===== config.mk =====
export PLATFORM = ihp-sg13g2
export DESIGN_NAME = dct_idct_seq_ctrl
export DESIGN_NICKNAME = d
export VERILOG_FILES = /design/src/rtl/dct_idct_seq_pkg.sv /design/src/rtl/dct_seq_blk_counter.sv /design/src/rtl/dct_idct_seq_ctrl.sv
export SDC_FILE = /design/constraint.sdc
export NUM_CORES = 1
export LEC_CHECK = 0
export BUFFER_PORTS_ARGS = -buffer_cell sg13g2_buf_4
export CAP_MARGIN = 20
export CORE_ASPECT_RATIO = 1.25
export CORE_UTILIZATION = 40
export CTS_CLUSTER_DIAMETER = 150
export CTS_CLUSTER_SIZE = 5
export DETAILED_ROUTE_END_ITERATION = 16
export GPL_TIMING_DRIVEN = 1
export PLACE_DENSITY = 0.69
export SLEW_MARGIN = 20
export SYNTH_ARGS = -nofsm -noshare
export SYNTH_HDL_FRONTEND = slang
export SYNTH_HIERARCHICAL = 1
export SYNTH_SLANG_ARGS = --single-unit

===== constraint.sdc =====
create_clock -name clk -period 2.1 [get_ports clk]
set_input_delay 0.21 -clock clk [delete_from_list [all_inputs] [get_ports clk]]
set_output_delay 0.21 -clock clk [all_outputs]
set_load 0.01 [all_outputs]

===== src/rtl/dct_idct_seq_pkg.sv =====
// Shared definitions for the DCT -> approximate-IDCT frame sequencer:
// sequencer state encoding and default block geometry.
package dct_idct_seq_pkg;

  localparam int BLK_SAMPLES_DEF = 64;
  localparam int CNT_W_DEF       = 16;
  localparam int BLK_LOG2        = $clog2(BLK_SAMPLES_DEF);

  typedef enum logic [1:0] {
    IDLE  = 2'd0,
    RUN   = 2'd1,
    DRAIN = 2'd2,
    DONE  = 2'd3
  } seq_state_t;

endpackage


===== src/rtl/dct_seq_blk_counter.sv =====
// Sample counter with block counter. The sample count either wraps modulo
// BLK_SAMPLES (input side) or saturates at BLK_SAMPLES until cleared
// (output side). The block count advances once per completed block.
module dct_seq_blk_counter
  import dct_idct_seq_pkg::*;
#(
  parameter int BLK_SAMPLES = BLK_SAMPLES_DEF,
  parameter int CNT_W       = CNT_W_DEF,
  parameter int SAMP_W      = BLK_LOG2 + 1,
  parameter bit SATURATE    = 1'b0
) (
  input  logic             clk,
  input  logic             reset,
  input  logic             clr_all,
  input  logic             clr_samp,
  input  logic             inc,
  output logic             room,
  output logic             wrap,
  output logic [CNT_W-1:0] blk_cnt
);

  localparam logic [SAMP_W-1:0] SAMP_LAST = SAMP_W'(BLK_SAMPLES - 1);
  localparam logic [SAMP_W-1:0] SAMP_FULL = SAMP_W'(BLK_SAMPLES);
  localparam logic [SAMP_W-1:0] SAMP_ONE  = SAMP_W'(1);
  localparam logic [CNT_W-1:0]  BLK_ONE   = CNT_W'(1);

  logic [SAMP_W-1:0] samp_cnt_reg;
  logic [CNT_W-1:0]  blk_cnt_reg;

  // A saturating counter refuses further samples once the block is full;
  // a wrapping counter always has room.
  generate
    if (SATURATE) begin : g_sat
      assign room = (samp_cnt_reg < SAMP_FULL);
    end else begin : g_wrap
      assign room = 1'b1;
    end
  endgenerate

  assign wrap    = inc && room && (samp_cnt_reg == SAMP_LAST);
  assign blk_cnt = blk_cnt_reg;

  // Sample and block count registers.
  always_ff @(posedge clk) begin
    if (reset || clr_all) begin
      samp_cnt_reg <= '0;
      blk_cnt_reg  <= '0;
    end else begin
      if (clr_samp) begin
        samp_cnt_reg <= '0;
      end else if (inc && room) begin
        samp_cnt_reg <= (wrap && !SATURATE) ? '0 : samp_cnt_reg + SAMP_ONE;
      end
      if (wrap) begin
        blk_cnt_reg <= blk_cnt_reg + BLK_ONE;
      end
    end
  end

endmodule


===== src/rtl/dct_idct_seq_ctrl.sv =====
// Frame sequencer for an 8x8 DCT -> approximate-IDCT chain: gates the DCT
// start, paces sample loads, frames IDCT output into blocks and drives the
// IDCT precision selects from a programmable block window.
// Optional drain watchdog: define DCT_IDCT_SEQ_WATCHDOG_EN.
module dct_idct_seq_ctrl
  import dct_idct_seq_pkg::*;
#(
  parameter int BLK_SAMPLES = BLK_SAMPLES_DEF,
  parameter int CNT_W       = CNT_W_DEF,
  parameter int WD_CYCLES   = 65536
) (
  input  logic             clk,
  input  logic             reset,
  input  logic             go,
  input  logic [CNT_W-1:0] num_blocks,
  input  logic [CNT_W-1:0] apx_lo,
  input  logic [CNT_W-1:0] apx_hi,
  input  logic             src_valid,
  input  logic             reading,
  input  logic             done_dct,
  input  logic             done_idct,
  output logic             start_dct,
  output logic             racc,
  output logic             rapx,
  output logic             load_sample,
  output logic             dout_valid,
  output logic [CNT_W-1:0] blk_out,
  output logic             busy,
  output logic             all_done,
  output logic             timeout
);

  localparam int SAMP_W = $clog2(BLK_SAMPLES) + 1;
  localparam logic [CNT_W-1:0] BLK_ONE = CNT_W'(1);

  seq_state_t state_reg, state_next;
  logic [CNT_W-1:0] num_lat_reg;
  logic             start_dct_reg, start_dct_next;
  logic             racc_reg, racc_next;
  logic             done_dct_q_reg;
  logic [CNT_W-1:0] dct_blk_reg;
  logic             rapx_reg;

  logic             active;
  logic             frame_start;
  logic             dct_rise;
  logic             wd_fire;
  logic             in_wrap;
  logic [CNT_W-1:0] in_blk;
  logic             in_room_unused;
  logic             out_room;
  logic             out_wrap_unused;

  assign active      = (state_reg == RUN) || (state_reg == DRAIN);
  assign frame_start = (state_reg == IDLE) && go;
  assign dct_rise    = active && done_dct && !done_dct_q_reg;

  assign load_sample = (state_reg == RUN) && reading && src_valid;
  assign dout_valid  = active && done_idct && out_room;

  assign start_dct = start_dct_reg;
  assign racc      = racc_reg;
  assign rapx      = rapx_reg;
  assign busy      = active;
  assign all_done  = (state_reg == DONE);

  dct_seq_blk_counter #(
    .BLK_SAMPLES(BLK_SAMPLES),
    .CNT_W      (CNT_W),
    .SAMP_W     (SAMP_W),
    .SATURATE   (1'b0)
  ) u_in_cnt (
    .clk     (clk),
    .reset   (reset),
    .clr_all (frame_start),
    .clr_samp(1'b0),
    .inc     (load_sample),
    .room    (in_room_unused),
    .wrap    (in_wrap),
    .blk_cnt (in_blk)
  );

  // Output framing: a long done_idct phase yields exactly one block.
  dct_seq_blk_counter #(
    .BLK_SAMPLES(BLK_SAMPLES),
    .CNT_W      (CNT_W),
    .SAMP_W     (SAMP_W),
    .SATURATE   (1'b1)
  ) u_out_cnt (
    .clk     (clk),
    .reset   (reset),
    .clr_all (frame_start),
    .clr_samp(!done_idct),
    .inc     (dout_valid),
    .room    (out_room),
    .wrap    (out_wrap_unused),
    .blk_cnt (blk_out)
  );

`ifdef DCT_IDCT_SEQ_WATCHDOG_EN
  localparam int WD_W = $clog2(WD_CYCLES) + 1;
  localparam logic [WD_W-1:0] WD_LAST = WD_W'(WD_CYCLES - 1);
  localparam logic [WD_W-1:0] WD_ONE  = WD_W'(1);

  logic [WD_W-1:0] wd_cnt_reg;
  logic            timeout_reg;

  assign wd_fire = (state_reg == DRAIN) && !dout_valid && (wd_cnt_reg == WD_LAST);
  assign timeout = timeout_reg;

  // Drain idle-cycle counter; any output sample proves the IDCT is alive.
  always_ff @(posedge clk) begin
    if (reset || (state_reg != DRAIN) || dout_valid) begin
      wd_cnt_reg <= '0;
    end else begin
      wd_cnt_reg <= wd_cnt_reg + WD_ONE;
    end
  end

  // Timeout flag stays up through DONE and clears on return to IDLE.
  always_ff @(posedge clk) begin
    if (reset) begin
      timeout_reg <= 1'b0;
    end else if (wd_fire) begin
      timeout_reg <= 1'b1;
    end else if (state_next == IDLE) begin
      timeout_reg <= 1'b0;
    end
  end
`else
  // Limit is kept in the parameter list so both builds share one interface.
  localparam int WD_CYCLES_UNUSED = WD_CYCLES;
  assign wd_fire = 1'b0;
  assign timeout = 1'b0;
`endif

  // Next-state logic plus the registered DCT start and accurate-path reset.
  always_comb begin
    state_next     = state_reg;
    racc_next      = racc_reg;
    start_dct_next = 1'b0;
    case (state_reg)
      IDLE: begin
        if (go) begin
          state_next = (num_blocks == '0) ? DONE : RUN;
        end
      end
      RUN: begin
        // The load that completes the last block ends the input phase.
        if (in_wrap && ((in_blk + BLK_ONE) == num_lat_reg)) begin
          state_next = DRAIN;
        end
      end
      DRAIN: begin
        if (blk_out == num_lat_reg) begin
          state_next = DONE;
        end else if (wd_fire) begin
          state_next = DONE;
        end
      end
      DONE: begin
        if (!go) begin
          state_next = IDLE;
        end
      end
      default: state_next = IDLE;
    endcase
    start_dct_next = (state_next == RUN);
    if (state_next == IDLE) begin
      racc_next = 1'b1;
    end else if (state_next == RUN) begin
      racc_next = 1'b0;
    end
  end

  // State and registered control outputs.
  always_ff @(posedge clk) begin
    if (reset) begin
      state_reg     <= IDLE;
      start_dct_reg <= 1'b0;
      racc_reg      <= 1'b1;
    end else begin
      state_reg     <= state_next;
      start_dct_reg <= start_dct_next;
      racc_reg      <= racc_next;
    end
  end

  // Block count for the frame, captured as the frame starts.
  always_ff @(posedge clk) begin
    if (reset) begin
      num_lat_reg <= '0;
    end else if (frame_start) begin
      num_lat_reg <= num_blocks;
    end
  end

  // DCT block index and approximate-mode select, updated per done_dct rise.
  always_ff @(posedge clk) begin
    if (reset) begin
      done_dct_q_reg <= 1'b0;
      dct_blk_reg    <= '0;
      rapx_reg       <= 1'b0;
    end else begin
      done_dct_q_reg <= done_dct;
      if (frame_start) begin
        dct_blk_reg <= '0;
      end else if (dct_rise) begin
        dct_blk_reg <= dct_blk_reg + BLK_ONE;
        rapx_reg    <= (dct_blk_reg >= apx_lo) && (dct_blk_reg < apx_hi);
      end
    end
  end

endmodule


==> impl_metrics.ini, run 1 <==
[power]
vdd_ir_drop_max_mv = 4.65
p_leak_nw = 819
power.density_mw_per_mm2 = 327

[critical_path]
timing.rr.end = state_reg[1]
crit_path_start_kind = register
end_kind = register
cp.required_ps = 2260
cp_data_arrival_time_ps = 2060
path_max_fanout = 7
reg2reg_from = state_reg[0]
r2r_cells = 10
reg2reg_slack_ps = 190
critical_path_class = register to register

[sta]
drv_fanout = 1
fin_crit_sh_pct = 90.9
tightest_slew_ps = 353
tns_ps = 0
max_freq_mhz = 524
fin_crit_ps = 1910
hold_viol_final = 0
setup_viol_count_final = 0
clock-skew-final_ps = 16.9
rsz0062_at_grt = no
slew_violations = 0
maxSlewHeadroom_pct = 85.9

[synthesis]
syn_inst = 701
synth.avg_cell_area_um2 = 14.6
syn_area_mm2 = 0.0102
ys_warn_count = 5

[worst_hold_path]
worstHoldPathType = input pin to register
worstHoldStart = reset
hold_depth = 2
hold-path-endpoint = num_lat_reg[12]

[global_routing]
grt_pass1_wl_um = 31300
overflow = 0
grtUsageTotal_pct = 7.21
antenna_found_initial = 0
grt_pass1_vias = 4840
grt_max_degree = 17

[final_layout]
stdcell_area_mm2 = 0.0126
drive_above_1_share_pct = 11.8
area_growth_pct = 23.1
nets = 929
antenna_cells = 0

[die]
io_pins = 79
die_w_um = 178
start_util_pct = 41.3
taps = 0
die-area_mm2 = 0.0381
die_h_um = 214
coreArea_mm2 = 0.0248
rows = 46

[cts]
cts_buffers = 17
postCtsHoldBufs = 0
clock_sinks = 84
htree_levels = 4
clk_pin_slew_worst_paths_ps = 30
cts_tree = built
clk_path_buf_depth = 2
clkLatencyLatePin_ps = 300
cts_root_buffer = buf_8

[drt]
routed-wl-metal4_um = 724
routed-wl-metal3_um = 7850
firstDrtPassIters = 4
dr.max_layer_used = Metal4
drc = 0
drt-initial-drc-count = 172
ant_nets = 0
wl_metal2_um = 11200
wl_per_cell_um = 22.3
drt_wl_total_um = 19700
viasPerCell = 5.54
via_count = 4899

[run_status]
violations = max-fanout violations
status = complete, but fails checks

[run]
drv_cap = 0

[placement]
gp_congestion = 0.531
port_buffers = 77
dpl_cell_area_mm2 = 0.0118
dp_hpwl_um = 16100
[cell type report]
| class | instances | area [um2] |
|---|---|---|
| inverters | 39 | 218 |
| flip-flops and latches | 84 | 4120 |
| repair buffers | 109 | 1350 |
| fillers | 1476 | 12200 |
| clock inverters | 12 | 65.3 |
| clock buffers | 17 | 749 |
| tie cells | 86 | 624 |
| multi-input cells | 537 | 5490 |
[power breakdown]
group	internal, mW	switching [mW]
clock network	1.16	0.525
registers	2.19	0.0203
logic	0.115	0.121
[metal layers]
metal   track usage (%)  up-vias
Metal1                -     2735
Metal2             19.3     2078
Metal3             10.4       86
Metal4                0        0
Metal5                0        -
[cells in the final DEF (no fill, tap or decap), types with 31 or more instances in the layout]
master and instances:
dfrbpq_1 84, tiehi 84, buf_4 77, nor2_1 67, nand2_1 65, inv_1 50
xnor2_1 50, a21oi_1 47, nand3_1 38, buf_1 32, nand4_1 31
[worst max-delay path: stages, from the launching register on]
cell and delay [ps]:
dfrbpq_1 240, nor2b_2 170, and3_1 210, nand4_1 120, buf_1 140, or3_2 260, inv_4 40, nand4_1 110
nor4_2 160, nand4_1 200, o21ai_1 120
[stage by stage]
stage	power (mW)	setup WS (ps)	util, %	instances	hold WS [ps]
2_1_floorplan	2.36	294	-	783	252
3_3_place_gp	2.46	156	47.5	855	264
3_5_place_dp	2.47	107	47.5	855	265
4_1_cts	4.17	80.8	50.8	884	45.5
5_1_grt	4.27	45.8	50.9	884	42.2
6_report	4.13	191	50.9	884	64.5
[worst max path at each step]
stage | to | startpoint | slack [ps]
final | state_reg[1] | state_reg[0] | 190
after global routing | state_reg[1] | state_reg[0] | 50
after CTS | state_reg[1] | state_reg[0] | 80
after detailed placement | state_reg[1] | state_reg[0] | 110
after global placement | state_reg[1] | state_reg[0] | 160
after floorplan | racc | state_reg[0] | 290
[what timing repair did]
item / CTS / global route
setup buffers: 0 / 0
gates resized for setup: 0 / 2
hold endpoints to repair: 0 / 0
endpoints found under the setup margin: 0 / 4
Note: power is estimated with default switching activity, not from simulation.
==> run 2, diff against run 1 <==
- RECOVER_POWER: not set -> 50
- clock period: 2.1 -> 2 ns (I/O delays scaled with it)
==> impl_metrics.ini, run 2 (synthesized netlist as in run 1, its figures left out) <==
[run_status]
status = complete, but fails checks
violations = max-fanout violations

[die]
die-area_mm2 = 0.0381
die_w_um = 178
taps = 0
io_pins = 79
start_util_pct = 41.3
coreArea_mm2 = 0.0248
die_h_um = 214
rows = 46

[critical_path]
path_max_fanout = 7
end_kind = register
r2r_cells = 9
crit_path_start_kind = register
cp.required_ps = 2160
slowest_stage = or3_2
path_common_cell = nand4_1
cp_data_arrival_time_ps = 2000
critical_path_class = register to register
max_stage_delay_ps = 290
cp_cell_sequence = nor2b_1 > and3_1 > nand4_1 > or3_2 > inv_4 > nand4_1 > nor4_2 > nand4_1 > o21ai_1

[global_routing]
grtUsageTotal_pct = 7.38
antenna_found_initial = 0
grt_max_degree = 17
grt_pass1_wl_um = 32000
grt_pass1_vias = 4985
overflow = 0

[cts]
cts_buffers = 17
clkLatencyLatePin_ps = 310
cts_tree = built
cts_root_buffer = buf_8
clk_path_buf_depth = 2
clock_sinks = 84
htree_levels = 4
clk_pin_slew_worst_paths_ps = 30

[sta]
slew_violations = 0
drv_fanout = 1
max_freq_mhz = 544
fin_crit_sh_pct = 91.9
clock-skew-final_ps = 24.2
setup_viol_count_final = 0
tightest_slew_ps = 402
hold_viol_final = 0
fin_crit_ps = 1840
maxSlewHeadroom_pct = 84.0
tns_ps = 0

[power]
internal-power_mw = 3.63
pwr-share-comb_pct = 5.8
vdd_ir_drop_max_mv = 4.57
total_power_mw = 4.36
power_frac_seq_pct = 53.2
p_leak_nw = 820
clkPwrFrac_pct = 41.0
power.density_mw_per_mm2 = 347
switchingPower_uw = 723
p_sw_share_pct = 16.6

[worst_hold_path]
hold_depth = 2
worstHoldPathType = input pin to register

[drt]
drc = 0
drt-initial-drc-count = 269
viasPerCell = 5.71
wl_per_cell_um = 23.0
ant_nets = 0
firstDrtPassIters = 4
drt_wl_total_um = 20400
via_count = 5068

[placement]
port_buffers = 77
dpl_cell_area_mm2 = 0.0118
dp_hpwl_um = 16300
gp_congestion = 0.532

[final_layout]
area_growth_pct = 22.5
final_cell_mix = dfrbpq_1, tiehi, nor2_1
nets = 932
stdcell_area_mm2 = 0.0126
antenna_cells = 0
drive_above_1_share_pct = 8.68
fin_util_pct = 50.7

[run]
drv_cap = 0
## run 2: worst max-delay path, delay by kind of cell, from the launching register on
kind | cells | cell delay, ps
simple gates | 7 | 1320
flops | 1 | 200
buf+inv | 1 | 50
compound gates | 1 | 130
## run 2: final cells by class
type                       instances  area (um2)
fill                            1469       12200
multi-input combinational        537        5480
sequential                        84        4120
timing repair buffer             112        1310
clock buffer                      17         749
tie                               86         624
inverter                          39         218
clock inverter                    12        65.3
## run 2: layer usage
layer,vias up,global-route usage [%],part of all wire [%],wire (um)
Metal4,0,0.0235,2.6,523
Metal5,-,0,0,0
Metal3,104,10.7,40,8200
Metal2,2225,19.7,57,11700
Metal1,2739,-,-,-
## run 2: through the flow
step | cells | hold WS (ps) | worst slack [ps]
final | 887 | 71.5 | 162
after floorplan | 783 | 252 | 194
after global placement | 858 | 269 | 194
after CTS | 887 | 47.9 | 72.2
after global routing | 887 | 12.9 | -2.91
after detailed placement | 858 | 284 | 99.7
## run 2: power by group through the flow
stage	clock network [mW]	registers (mW)	logic [mW]
after CTS	1.82	2.32	0.252
after detailed placement	0	2.34	0.251
after global placement	0	2.34	0.248
after global routing	1.90	2.32	0.280
final	1.79	2.32	0.252
after floorplan	0	2.33	0.147
## run 2: worst paths after layout
| path | slack (ps) | start | end |
|---|---|---|---|
| hold / removal | 70 | done_dct | done_dct_q_reg |
| setup / recovery | 160 | state_reg[0] | state_reg[1] |
| hold reg to reg | 290 | u_in_cnt/samp_cnt_reg[6] | u_in_cnt/samp_cnt_reg[6] |
| setup reg to reg | 160 | state_reg[0] | state_reg[1] |
## run 2: repair_timing
action | CTS | global route
hold endpoints to repair | 0 | 0
setup endpoints to repair | 0 | 2
gates resized for setup | 0 | 1
setup buffers | 0 | 0
hold buffers | 0 | 0
==> run 3, diff against run 2 <==
- CORE_ASPECT_RATIO: 1.25 -> not set
==> impl_metrics.ini, run 3 (synthesized netlist as in run 1, its figures left out) <==
[global_routing]
grtUsagemetal4_pct = 0
grt_pass1_wl_um = 32000
overflow = 0
grt_max_degree = 17
grtUsageTotal_pct = 7.10
use_metal2_pct = 18.0
antenna_found_initial = 0
grt_pass1_vias = 5023
use_metal3_pct = 11.1
busiest_layer = Metal2

[sta]
slew_violations = 0
drv_fanout = 1
fin_crit_ps = 1790
tns_ps = 0
hold_viol_final = 0
setup_viol_count_final = 0
hold_slack_ps = 64.7
maxSlewHeadroom_pct = 86.0
clock-skew-final_ps = 9.41
rsz0062_at_grt = no
tightest_slew_ps = 351
max_freq_mhz = 558
fin_crit_sh_pct = 89.6

[run]
drv_cap = 0

[die]
coreArea_mm2 = 0.0247
taps = 0
start_util_pct = 41.5
die-area_mm2 = 0.0380
die_w_um = 195
rows = 41
die_h_um = 195
io_pins = 79

[cts]
cts_root_buffer = buf_8
htree_levels = 4
cts_tree = built
clk_pin_slew_worst_paths_ps = 30
clkLatencyLatePin_ps = 300
cts_setup_buffers = 0
cts_buffers = 17
clock_sinks = 84
clk_path_buf_depth = 2

[critical_path]
cp_data_arrival_time_ps = 1970
slowest_stage = nor4_2
path_common_cell = buf_1
cp_top_family = simple AND/OR/NAND/NOR gates
cp.required_ps = 2180
end_kind = register
path_max_fanout = 6
max_stage_delay_ps = 290
critical_path_class = register to register
crit_buf_inv = 2
cp_cell_sequence = buf_1 > xor2_1 > and3_1 > nand3b_1 > nor4_2 > buf_1 > a21oi_1 > nand2b_1
crit_path_start_kind = register

[drt]
firstDrtPassIters = 4
ant_nets = 0
via_count = 4979
routed-wl-metal3_um = 8800
drt-initial-drc-count = 275
drt_wl_total_um = 20000
viasPerCell = 5.63
drc = 0
wl_per_cell_um = 22.6
routed-wl-metal4_um = 589
wl_metal2_um = 10600

[run_status]
violations = max-fanout violations
status = complete, but fails checks

[placement]
dpl_cell_area_mm2 = 0.0118
dp_hpwl_um = 15800
port_buffers = 77
gp_congestion = 0.501

[final_layout]
fin_util_pct = 51.0
area_growth_pct = 22.8
stdcell_area_mm2 = 0.0126
nets = 930
fillers = 1458
antenna_cells = 0
final_cell_mix = dfrbpq_1, tiehi, nor2_1
drive_above_1_share_pct = 9.04

[power]
vdd_ir_drop_max_mv = 12.5
total_power_mw = 4.35
p_leak_nw = 812
power.density_mw_per_mm2 = 345

[worst_hold_path]
worstHoldPathType = input pin to register
==> run 3: cell count changes in the layout (fill, tap and decap cells not counted), sizes merged <==
cell	before	now
buf	114	109
dlygate4sd2	15	18
==> run 3: worst paths after layout <==
kind | startpoint | to | slack (ps) | cells after the start
max | state_reg[0] | u_out_cnt/blk_cnt[4] | 210 | 8
min | done_dct | done_dct_q_reg | 60 | 2
max reg2reg | state_reg[0] | u_out_cnt/blk_cnt[4] | 210 | 8
min reg2reg | u_in_cnt/samp_cnt_reg[6] | u_in_cnt/samp_cnt_reg[6] | 270 | 2
==> run 3: report_power, final <==
group	switching [mW]	internal [mW]	total [mW]
sequential	0.0215	2.30	2.32
combinational	0.130	0.117	0.248
clock	0.563	1.21	1.78
==> run 3: metrics by stage <==
step	setup WS, ps	instances
6_report	208	885
5_1_grt	18.0	885
4_1_cts	74.8	885
3_5_place_dp	93.9	856
3_3_place_gp	119	856
2_1_floorplan	194	783
==> run 3: per-layer routing <==
metal	part of all wire, %	up-vias
Metal2	53	2150
Metal4	2.9	0
Metal5	0	-
Metal3	44	104
Metal1	-	2725
==> run 3: what timing repair did <==
item | CTS | global route
setup endpoints to repair | 0 | 4
hold buffers | 0 | 0
gates resized for setup | 0 | 2
hold endpoints to repair | 0 | 0
==> run 3: area by class of cell <==
class	count	area [um2]	area share [%]
multi-input combinational	537	5490	43.6
sequential	84	4120	32.7
clock buffer	17	749	5.95
tie	86	624	4.96
timing repair buffer	110	1330	10.6
clock inverter	12	65.3	0.519
inverter	39	218	1.73
